$ cat src/rtl/aes_decrypt_core_if.sv
// Start/busy/done request bus between a client and the decrypt core.
interface aes_decrypt_core_if;
  localparam int unsigned W = 128;

  logic         start;
  logic [W-1:0] key;
  logic [W-1:0] data_in;
  logic [W-1:0] data_out;
  logic         busy;
  logic         done;

  modport master (output start, key, data_in, input data_out, busy, done);
  modport slave  (input start, key, data_in, output data_out, busy, done);
endinterface

$ cat src/rtl/aes_decrypt_core.sv
// Iterative inverse of the simplified round cipher: expands the key forward to
// the last round key, whitens, then unwinds the rounds back to the plaintext.
module aes_decrypt_core #(
  parameter int unsigned ROUNDS = 10
) (
  input logic              clk,
  input logic              rst,
  aes_decrypt_core_if.slave bus
);
  localparam int unsigned W  = 128;
  localparam int unsigned RW = 8;
  localparam logic [RW-1:0] RC_LAST = RW'(ROUNDS - 1);

  typedef enum logic [1:0] {IDLE, EXPAND, WHITEN, ROUND} state_e;

  state_e          state_q, state_d;
  logic [RW-1:0]   rc_q, rc_d;
  logic [W-1:0]    st_q, st_d;
  logic [W-1:0]    rk_q, rk_d;
  logic [W-1:0]    dout_q, dout_d;
  logic            busy_q, busy_d;
  logic            done_q, done_d;

  logic [W-1:0]    rk_fwd_c;
  logic [W-1:0]    rk_prev_c;
  logic [W-1:0]    round_c;

  function automatic logic [W-1:0] rotl8(input logic [W-1:0] x);
    return {x[W-9:0], x[W-1:W-8]};
  endfunction

  function automatic logic [W-1:0] rotr8(input logic [W-1:0] x);
    return {x[7:0], x[W-1:8]};
  endfunction

  // Round constant is 8-bit and wraps, so rc=255 yields 0 in the low byte.
  function automatic logic [W-1:0] rcon(input logic [RW-1:0] r);
    return {{(W - RW){1'b0}}, RW'(r + RW'(1))};
  endfunction

  assign rk_fwd_c  = rotl8(rk_q) ^ rcon(rc_q);
  assign rk_prev_c = rotr8(rk_q ^ rcon(rc_q));
  assign round_c   = rotr8(st_q) ^ rk_prev_c;

  always_comb begin
    state_d = state_q;
    rc_d    = rc_q;
    st_d    = st_q;
    rk_d    = rk_q;
    dout_d  = dout_q;
    busy_d  = busy_q;
    done_d  = 1'b0;

    unique case (state_q)
      IDLE: begin
        if (bus.start) begin
          rk_d    = bus.key;
          st_d    = bus.data_in;
          rc_d    = '0;
          busy_d  = 1'b1;
          state_d = EXPAND;
        end
      end
      EXPAND: begin
        rk_d = rk_fwd_c;
        rc_d = RW'(rc_q + RW'(1));
        if (rc_q == RC_LAST) state_d = WHITEN;
      end
      WHITEN: begin
        st_d    = st_q ^ rk_q;
        rc_d    = RC_LAST;
        state_d = ROUND;
      end
      ROUND: begin
        st_d = round_c;
        rk_d = rk_prev_c;
        rc_d = RW'(rc_q - RW'(1));
        if (rc_q == '0) begin
          dout_d  = round_c;
          done_d  = 1'b1;
          busy_d  = 1'b0;
          state_d = IDLE;
        end
      end
      default: state_d = IDLE;
    endcase
  end

  always_ff @(posedge clk) begin
    if (rst) begin
      state_q <= IDLE;
      rc_q    <= '0;
      st_q    <= '0;
      rk_q    <= '0;
      dout_q  <= '0;
      busy_q  <= 1'b0;
      done_q  <= 1'b0;
    end else begin
      state_q <= state_d;
      rc_q    <= rc_d;
      st_q    <= st_d;
      rk_q    <= rk_d;
      dout_q  <= dout_d;
      busy_q  <= busy_d;
      done_q  <= done_d;
    end
  end

  assign bus.data_out = dout_q;
  assign bus.busy     = busy_q;
  assign bus.done     = done_q;
endmodule

$ cat src/flat_wrapper.sv
// flat-port wrapper written by rule: the top's interface ports become plain ports
module aes_decrypt_core_flat 
#(
  parameter int unsigned ROUNDS = 10
)
  (clk, rst, bus_start, bus_key, bus_data_in, bus_data_out, bus_busy, bus_done);
  aes_decrypt_core_if bus_i ();
  input logic clk;
  input logic rst;
  input wire logic [$bits(bus_i.start)-1:0] bus_start;
  input wire logic [$bits(bus_i.key)-1:0] bus_key;
  input wire logic [$bits(bus_i.data_in)-1:0] bus_data_in;
  output wire logic [$bits(bus_i.data_out)-1:0] bus_data_out;
  output wire logic [$bits(bus_i.busy)-1:0] bus_busy;
  output wire logic [$bits(bus_i.done)-1:0] bus_done;
  assign bus_i.start = bus_start;
  assign bus_i.key = bus_key;
  assign bus_i.data_in = bus_data_in;
  assign bus_data_out = bus_i.data_out;
  assign bus_busy = bus_i.busy;
  assign bus_done = bus_i.done;
  aes_decrypt_core #(.ROUNDS(ROUNDS)) u_core (.clk(clk), .rst(rst), .bus(bus_i));
endmodule
$ cat config.mk
export PLATFORM = ihp-sg13g2
export DESIGN_NAME = aes_decrypt_core_flat
export DESIGN_NICKNAME = d
export VERILOG_FILES = /design/src/rtl/aes_decrypt_core_if.sv /design/src/rtl/aes_decrypt_core.sv /design/src/flat_wrapper.sv
export SDC_FILE = /design/constraint.sdc
export NUM_CORES = 1
export LEC_CHECK = 0
export ABC_AREA = 1
export BUFFER_PORTS_ARGS = -buffer_cell sg13g2_buf_2
export CELL_PAD_IN_SITES_DETAIL_PLACEMENT = 2
export CELL_PAD_IN_SITES_GLOBAL_PLACEMENT = 2
export CORE_ASPECT_RATIO = 0.9
export CORE_MARGIN = 22
export CORE_UTILIZATION = 41
export DETAILED_ROUTE_END_ITERATION = 10
export PLACE_DENSITY = 0.93
export SYNTH_ARGS = -nofsm -noshare
export SYNTH_HDL_FRONTEND = slang
export SYNTH_SLANG_ARGS = --single-unit
$ cat constraint.sdc
create_clock -name clk -period 4.65 [get_ports clk]
set_clock_uncertainty 0.2 [all_clocks]
set_input_delay 0.2325 -clock clk [delete_from_list [all_inputs] [get_ports clk]]
set_output_delay 0.2325 -clock clk [all_outputs]
set_load 0.01 [all_outputs]
Word-level counts from Yosys, hierarchy flattened. Index checks and enable logic that the tools add are counted.

Add/sub/neg operators: 2. Multipliers: 0. Divide/modulo/power cells: 0. Magnitude comparators: 0. Eq/ne operators: 7. Shift operators: 0. Mux-type cells: 14. Bitwise operators: 5. Reductions and logical operators: 11.

Operators by type and width (number): $pmux W128 S3 (2); $mux W128 (2); $xor A128 B128 Y128 (2); $xor A128 B8 Y128 (2); $pmux W8 S4 (1); $add A8 B1 Y8 const B (1); $eq A8 B4 Y1 const B (1); $logic_not A8 Y1 (1); $mux W8 (1); $pmux W2 S4 (1); $sub A8 B1 Y8 const B (1); $mux W2 (3); $reduce_and A2 Y1 (3); $reduce_and A3 Y1 (2); $reduce_bool A3 Y1 (2); $eq A2 B2 Y1 const B (2); $ne A2 B1 Y1 const B (2); $mux W1 (3); $eq A2 B1 Y1 const B (1); $logic_not A2 Y1 (1); $ne A2 B2 Y1 const B (1); $pmux W1 S2 (1); $reduce_bool A2 Y1 (1); $reduce_or A2 Y1 (1); $not A1 Y1 (1).

Flip-flop bits (word level): 396. Latch bits: 0. Bits in writable memories: 0. Memory bits (read-only): 0. Input bits: 259. Output and inout bits: 130. Logic and storage cells: 46. Memories kept: 0.

Longest topological paths before layout. Gate-level depths: netlist (run 1).

Depth in word-level cells: 4. Mapped depth: 13. Mapped depth without buffers: 9.

Worst setup path before layout (run 1). Ideal clock, no wire load.

Path kind: register to register. Start point: register u_core.rc_q[0]. End point: register u_core.dout_q[11] (netlist: u_core.bus.data_out[11]). Library setup time: 0.127 ns. Arrival time: 1.133 ns. Data required time: 4.323 ns. Path slack: 3.190 ns. Cell stages (with the launch flop): 13. Buffers on the path: 5. Period minus slack after synthesis: 1.460 ns. Cell sequence: dfrbpq_1 > buf_8 > nor2_2 > nand3_1 > buf_4 > nor2_2 > nand2_2 > nor2_2 > nand2_2 > buf_4 > buf_8 > buf_16 > o21ai_1.

Cells in the longest elaborated chain, start to end: 2.

RTL lines: start, declared (line aes_decrypt_core.sv:17) `logic [RW-1:0] rc_q, rc_d;`; start signal, assigned (line aes_decrypt_core.sv:100) `rc_q <= rc_d;`; $logic_not A8 Y1 (line aes_decrypt_core.sv:78) `if (rc_q == '0) begin`; $reduce_and A2 Y1 (no source line); end signal, assigned (line aes_decrypt_core.sv:103) `dout_q <= dout_d;`; end, declared (line aes_decrypt_core.sv:20) `logic [W-1:0] dout_q, dout_d;`.

No other way between the ends. A chain may end at the register's enable or synchronous reset.

Worst setup path after layout (run 1).
Start point: register u_core.rc_q[0]. End point: register u_core.dout_q[54] (netlist: u_core.bus.data_out[54]).

The elaborated chain is that of the path after synthesis.

==> impl_metrics.ini, run 1 <==
[global_routing]
grtUsageTotal_pct = 18.0
grt_max_degree = 9
grt_pass1_vias = 25300
grt_pass1_wl_um = 244000
grt-ovfl-total = 0
antenna_found_initial = 0

[clocking]
cts_resized = 0
clock_latency_ns = 0.30
cts_sinks = 396
cts_root_buffer = buf_16
cts_buffers = 59
cts_setup_buffers = 0
htree_levels = 3
clockBufferDepth = 3
cts.clk_slew.worst_paths_ns = 0.03
cts_hold_buffers = 206
cts_tree = done

[timing]
drv_fanout = 0
rsz0062_at_grt = no
fin_crit_sh_pct = 68.1
final-hold-violation-count = 0
slew_violations = 0
setup_tns_ns = 0
tightest_slew_ns = 0.418
fmax_ghz = 0.316
min_period_ns = 3.17
setup_viol = 0
max_slew_margin_pct = 83.3
whs_ns = 0.0236
fin_ws_ns = 1.48

[logic_synthesis]
yosysTopAreaCell = dfrbpq_1
syn_area_per_cell_sq_um = 16.4
ys_seq_area_share_pct = 50.3
yosysWarnings = 1
netlist_area_sq_um = 38600
ys_ff_latch = 396
yosysTopAreaCellShare_pct = 50.3
syn_inst = 2361
synth.distinct_cells = 30
synthTopCellsByArea = dfrbpq_1 (50%), a21oi_1 (9.0%), o21ai_1 (7.8%)

[layout]
finalInstanceArea_sq_um = 51000
final_core_util_pct = 55.0
layout-drive-gt1-share_pct = 13.5
num-nets-final = 3724
area.growth.synth_to_final_pct = 32.1
most-common-layout-cells = dfrbpq_1 (396), tiehi (396), buf_2 (388), a21oi_1 (385), o21ai_1 (333)
diodes = 0

[routing]
wire_per_inst_um = 52.1
wl_metal3_um = 63900
drc_errors = 0
ant_nets = 0
routed_wl_um = 181000
routed.top_layer = Metal5
vias_per_cell = 7.52
metal2_length_um = 92200
dr.pass1.iters = 5
drt_iter0_drc = 2739
dr_wl_metal4_um = 24200
vias = 26100

[die]
coreArea_sq_um = 92800
num_rows = 76
num_tap_cells = 0
start_util_pct = 41.6
io_pins = 389
die_w_um = 367
die_h_um = 335
dieArea_sq_um = 123000

[placed_design]
pre_cts_slack_ns = 1.83
gp_congestion = 0.529
postPlaceCellArea_sq_um = 44600
port_buffers = 388
place_hpwl_um = 110000

[power_and_ir_drop]
ir_worst_vdd_mv = 5.10
p_leak_uw = 2.89
powerDensity_nw_per_um2 = 237

[worst_setup_path]
slowest_stage = buf_1
worstPathRequired_ns = 4.61
cp_max_fo = 8
crit_arrival_ns = 3.13
path_cells = nor2_2 > nand3_1 > nor2_2 > nand2_2 > nor2_2 > buf_1 > inv_2 > buf_1 > buf_1 > buf_1 > buf_1 > buf_1 > nand2_1 > a21oi_1
path_class = flop to flop
cp-start-kind = flop
end_kind = flop
max_stage_delay_ns = 0.30
crit_top_cell = buf_1

[hold_path]
hp-class = primary input to flop

[run]
drv_cap = 0

[status]
status = completed
area by class of cell:
| type | count | area (sq um) |
|---|---|---|
| Fill cell | 5679 | 41800 |
| Timing Repair Buffer | 904 | 9170 |
| Clock inverter | 1 | 10.9 |
| Inverter | 98 | 543 |
| Multi-Input combinational cell | 1610 | 16100 |
| Tie cell | 396 | 2870 |
| Clock buffer | 65 | 2950 |
| Sequential cell | 396 | 19400 |
synth_stat cells:
master    number
nor3_1        31
nand2_1       93
dfrbpq_1     396
a21oi_1      385
buf_4         29
xor2_1       122
buf_1        148
inv_2          5
a22oi_1      123
nor2_1       114
and3_1         1
nor2b_1      110
tiehi          1
xnor2_1       27
nand2b_1       5
o21ai_1      333
nand2_2        3
nor4_1         1
nand4_1        3
nand3_1       87
buf_2         57
nor2_2         4
inv_1         93
and2_1        26
a21o_1         1
buf_16         3
a221oi_1     138
nor3_2         2
buf_8         19
nand3b_1       1
power breakdown:
part | total (uW) | internal (uW) | switching [uW]
logic | 2900 | 923 | 1980
clock network | 3310 | 2040 | 1270
registers | 5890 | 5380 | 516
total | 12100 | 8340 | 3770
worst paths after layout:
check / from / endpoint / depth (start not counted) / slack, ns
min reg2reg: u_core.bus.data_out[114] / u_core.bus.data_out[114] / 2 / 0.10
min: bus_key[62] / u_core.rk_q[62] / 3 / 0.02
max reg2reg: u_core.rc_q[0] / u_core.bus.data_out[54] / 14 / 1.48
max: u_core.rc_q[0] / u_core.bus.data_out[54] / 14 / 1.48
state kept, by name, indices dropped and copies added (netlist names):
signal	cells
u_core.bus.busy	1
u_core.rc_q	8
u_core.rk_q	128
u_core.state_q	2
u_core.st_q	128
u_core.bus.data_out	128
u_core.bus.done	1
worst max-delay path: cells and delay by family (launching register included):
| kind | cells | cell delay (ns) |
|---|---|---|
| and+or+nand+nor | 6 | 1.04 |
| DFF | 1 | 0.27 |
| AOI/OAI and AO/OA | 1 | 0.12 |
| buffers and inverters | 7 | 1.39 |
cell families (layout without fill, tap and decap cells):
| kind of cell | after synthesis | after routing | synth area share (%) |
|---|---|---|---|
| buffers and inverters | 354 | 1068 | 8.13 |
| AO/OA/AOI/OAI | 980 | 980 | 25.6 |
| flip-flops | 396 | 396 | 50.3 |
| other | 1 | 396 | 0.0188 |
| AND/OR/NAND/NOR | 481 | 481 | 10.4 |
| XOR/XNOR | 149 | 149 | 5.60 |
per-layer routing:
layer / track usage [%] / vias to the layer above
Metal2: 48.9 / 13400
Metal5: 0 / -
Metal4: 4.23 / 40
Metal3: 22.3 / 2137
Metal1: - / 10500
through the flow:
stage,total power [uW],cells
6_report,12100,3470
5_1_grt,12300,3470
4_1_cts,11600,3466
3_5_place_dp,8220,3194
3_3_place_gp,8050,3194
2_1_floorplan,7280,2756
(Power assumes the default switching activity.)
==> run 2: changes to the inputs <==
- CORE_UTILIZATION: 41 -> 34
- PLACE_DENSITY: 0.93 -> 0.82
- clock period: 4.65 -> 2.7 ns (I/O delays scaled with it)
==> run 2 against run 1 <==
Sequential power grew 70%. Sequential share of layout area shrank 0.83 points. Count of clock-buffer cells in the layout is the same. Cell count grew 2.3%. Fmax grew 37%. Core utilization shrank 8.7 points. Critical path type unchanged. Largest cell class unchanged.
==> impl_metrics.ini, run 2 (synthesized netlist as in run 1, its figures left out) <==
[die]
dieArea_sq_um = 145000
coreArea_sq_um = 113000
die_h_um = 364
num_rows = 84
num_tap_cells = 0
start_util_pct = 34.3
io_pins = 389
die_w_um = 399

[global_routing]
antenna_found_initial = 0
grt_pass1_vias = 24000
grt_max_degree = 9
grt-ovfl-total = 0
grt_pass1_wl_um = 212000
grtUsageTotal_pct = 13.1

[worst_setup_path]
worstPathRequired_ns = 2.65
end_kind = flop
max_stage_delay_ns = 0.27
crit_arrival_ns = 2.27
crit_top_cell = buf_1
cp_max_fo = 8
path_class = flop to flop
cp-start-kind = flop
reg2reg_setup_slack_ns = 0.38
crit_family = buffers and inverters
critPathBufInv = 5
path_cells = nor2_1 > nand2b_1 > inv_2 > nor2_1 > buf_1 > buf_2 > buf_1 > buf_1 > o21ai_1 > a21oi_1
slowest_stage = dfrbpq_1

[clocking]
cts_tree = done
cts_root_buffer = buf_16
cts_buffers = 59
htree_levels = 3
cts_resized = 0
clock_latency_ns = 0.30
cts_sinks = 396
clockBufferDepth = 3
cts.clk_slew.worst_paths_ns = 0.03

[layout]
area.growth.synth_to_final_pct = 35.1
multiInputGateArea_sq_um = 16100
finalInstanceArea_sq_um = 52100
layout-drive-gt1-share_pct = 14.1
diodes = 0
final_core_util_pct = 46.3
most-common-layout-cells = buf_2 (414), dfrbpq_1 (396), tiehi (396), a21oi_1 (385), o21ai_1 (333)
num-nets-final = 3803
register_area_sq_um = 19400
fillers = 7289
mostFrequentLayoutCell = buf_2

[power_and_ir_drop]
p_clk_share_pct = 27.3
power_switching_share_pct = 28.3
p_switching_uw = 5690
p_comb_share_pct = 22.8
p_leak_uw = 4.05
total_power_uw = 20100
powerDensity_nw_per_um2 = 386
pwr-share-seq_pct = 49.9
intPower_uw = 14400
ir_worst_vdd_mv = 9.48

[timing]
setup_viol = 0
setup_tns_ns = 0
fin_crit_sh_pct = 85.8
min_period_ns = 2.32
max_slew_margin_pct = 84.5
final-hold-violation-count = 0
drv_fanout = 0
fmax_ghz = 0.432
slew_violations = 0
rsz0062_at_grt = no
tightest_slew_ns = 0.390

[placed_design]
place_hpwl_um = 111000
port_buffers = 388
gp_congestion = 0.576
postPlaceCellArea_sq_um = 45000

[routing]
routed_wl_um = 150000
vias = 22800
dr.pass1.iters = 5
drt_iter0_drc = 1620
drc_errors = 0
wire_per_inst_um = 42.3
ant_nets = 0
vias_per_cell = 6.41

[hold_path]
hp-class = flop to flop

[run]
drv_cap = 0

[status]
status = completed
==> run 2: cell count changes in the layout (fill, tap and decap cells not counted) <==
| cell | delta |
|---|---|
| dlygate4sd3_1 | +48 |
| buf_2 | +26 |
| buf_4 | +4 |
| buf_8 | +3 |
| buf_1 | -2 |
==> run 2: final timing paths <==
check,start,cells past startpoint,end
worst max-delay path,u_core.state_q[1],10,u_core.st_q[38]
worst min-delay path,u_core.bus.data_out[13],2,u_core.bus.data_out[13]
worst max register to register,u_core.state_q[1],10,u_core.st_q[38]
worst min register to register,u_core.bus.data_out[13],2,u_core.bus.data_out[13]
==> run 2: layer usage <==
layer   wire length, um  track usage, %  up-vias
Metal4             6040           0.676       16
Metal2            79600            32.8    11400
Metal3            64300            20.2      676
Metal1                -               -    10700
Metal5               87               0        -
==> run 2: stage by stage <==
step	hold WS, ns	cells	worst slack [ns]
floorplan	0.0628	2756	1.24
global placement	0.0831	3225	0.560
detailed placement	0.0878	3225	0.429
CTS	0.0900	3549	0.436
global route	0.108	3549	0.212
finish	0.0889	3549	0.383
==> run 2: power groups by stage <==
stage                     registers, uW  logic (uW)  clock network (uW)
after floorplan                    9690        2840                   0
after global placement            10000        3980                   0
after detailed placement          10100        4170                   0
after CTS                         10000        4450                5430
after global routing              10100        4990                5680
final                             10000        4600                5490
==> run 2: worst reg2reg max path, stage delays in order (launching register included) <==
cell and delay, ns:
dfrbpq_1 0.27, nor2_1 0.11, nand2b_1 0.16, inv_2 0.11, nor2_1 0.19, buf_1 0.23
buf_2 0.22, buf_1 0.25, buf_1 0.23, o21ai_1 0.09, a21oi_1 0.12
==> run 2: final cells by class <==
class | count | area share (%)
sequential | 396 | 37.2
multi-input combinational | 1610 | 30.8
timing repair buffer | 983 | 19.8
clock buffer | 65 | 5.65
tie | 396 | 5.51
inverter | 98 | 1.04
clock inverter | 1 | 0.0209
==> run 2: repair_timing <==
action,in CTS,in global routing
hold buffers,258,0
setup buffers,0,0
endpoints found under the hold margin,267,0
==> run 3: changes to the inputs <==
==> constraint.sdc (replaced) <==
create_clock -name clk -period 2.7 [get_ports clk]
set_clock_uncertainty 0.2 [all_clocks]
set_input_delay 0 -clock clk [delete_from_list [all_inputs] [get_ports clk]]
set_output_delay 0 -clock clk [all_outputs]
set_load 0.01 [all_outputs]
==> run 3 against run 2 <==
Fmax is 4.2% lower. Combinational power about the same. First-iteration DRC count is 4.0% lower. Critical path type unchanged. Largest cell class unchanged.
==> impl_metrics.ini, run 3 (synthesized netlist as in run 1, its figures left out) <==
[status]
status = completed

[clocking]
htree_levels = 3
cts.clk_slew.worst_paths_ns = 0.03
cts_hold_buffers = 259
cts_root_buffer = buf_16
cts_buffers = 59
cts_tree = done
clock_latency_ns = 0.30
cts_setup_buffers = 0
clockBufferDepth = 3
cts_resized = 0
cts_sinks = 396

[die]
dieArea_sq_um = 145000
die_h_um = 364
start_util_pct = 34.3
num_rows = 84
coreArea_sq_um = 113000
io_pins = 389
die_w_um = 399
num_tap_cells = 0

[power_and_ir_drop]
p_leak_uw = 4.06
ir_worst_vdd_mv = 6.93
powerDensity_nw_per_um2 = 386

[hold_path]
hold_start = rst
hp-class = primary input to flop
min_path_cells = 3
min_to = u_core.bus.data_out[116]

[routing]
dr.pass1.iters = 5
drc_errors = 0
ant_nets = 0
vias_per_cell = 6.40
drt_iter0_drc = 1555
vias = 22700
routed_wl_um = 151000
wire_per_inst_um = 42.5

[worst_setup_path]
end_kind = flop
cp_max_fo = 8
cp-start-kind = flop
reg2reg_depth = 11
reg2reg_setup_slack_ns = 0.28
r2r-start = u_core.state_q[1]
rr_endpoint = u_core.st_q[33]
path_class = flop to flop
crit_arrival_ns = 2.37
worstPathRequired_ns = 2.65

[layout]
fillers = 7253
diodes = 0
most-common-layout-cells = buf_2 (406), dfrbpq_1 (396), tiehi (396), a21oi_1 (385), o21ai_1 (333)
num-nets-final = 3797
mostFrequentLayoutCell = buf_2
area.growth.synth_to_final_pct = 34.9
layout-drive-gt1-share_pct = 13.9

[timing]
max_slew_margin_pct = 82.4
slew_violations = 0
whs_ns = 0.0765
final-hold-violation-count = 0
setup_tns_ns = 0
rsz0062_at_grt = no
fin_crit_sh_pct = 89.6
setup_viol = 0
drv_fanout = 0
tightest_slew_ns = 0.442
fmax_ghz = 0.413
min_period_ns = 2.42

[global_routing]
grt_max_degree = 9
antenna_found_initial = 0
grt_pass1_wl_um = 212000
grt_pass1_vias = 23900
grtUsageTotal_pct = 13.1
grt-ovfl-total = 0

[placed_design]
place_hpwl_um = 111000
gp_congestion = 0.582
port_buffers = 388

[run]
drv_cap = 0
-- run 3: layout make-up --
class	count	area (sq um)	share of cell area, %
tie	396	2870	5.52
timing repair buffer	977	10300	19.7
clock inverter	1	10.9	0.0209
multi-input combinational	1610	16100	30.8
clock buffer	65	2950	5.66
sequential	396	19400	37.2
inverter	98	543	1.04
-- run 3: worst max-delay path by stage --
stage                     slack [ns]                       to  cells after the start              start
after floorplan                 1.24  u_core.bus.data_out[11]                     12     u_core.rc_q[0]
after global placement          0.56          u_core.rk_q[51]                     10  u_core.state_q[1]
after detailed placement        0.40          u_core.st_q[33]                     11  u_core.state_q[1]
after CTS                       0.35          u_core.rk_q[49]                     10  u_core.state_q[1]
after global routing            0.11          u_core.st_q[38]                     11  u_core.state_q[1]
final                           0.28          u_core.st_q[33]                     11  u_core.state_q[1]
-- run 3: metrics by stage --
step | instances | cell area [sq um] | total power, uW | utilization, % | setup WS, ns
6_report | 3543 | 52100 | 20100 | 46.3 | 0.281
5_1_grt | 3543 | 52100 | 20800 | 46.3 | 0.109
4_1_cts | 3543 | 52100 | 19900 | 46.3 | 0.350
3_5_place_dp | 3218 | 44900 | 14200 | 39.9 | 0.397
3_3_place_gp | 3218 | 44900 | 14000 | 39.9 | 0.558
2_1_floorplan | 2756 | 41500 | 12500 | - | 1.24
-- run 3: worst max-delay path: stages, from the launching register on --
cell and delay [ns]:
dfrbpq_1 0.26, buf_1 0.15, nor2_1 0.09, nand2b_1 0.17
inv_2 0.12, nor2_1 0.18, buf_2 0.23, buf_2 0.18
buf_1 0.22, buf_1 0.22, o21ai_1 0.11, a21oi_1 0.14
-- run 3: per-layer routing --
metal   vias up  routed length [um]  share of wire (%)  global-route usage [%]
Metal5        -                  35              0.023                       0
Metal4        8                5150                3.4                   0.466
Metal2    11400               81400                 54                    33.4
Metal3      597               64000                 43                    20.0
Metal1    10700                   -                  -                       -
-- run 3: report_power, final --
part           switching (uW)  internal [uW]
sequential                783           9270
combinational            2940           1660
clock                    1980           3500
total                    5700          14400
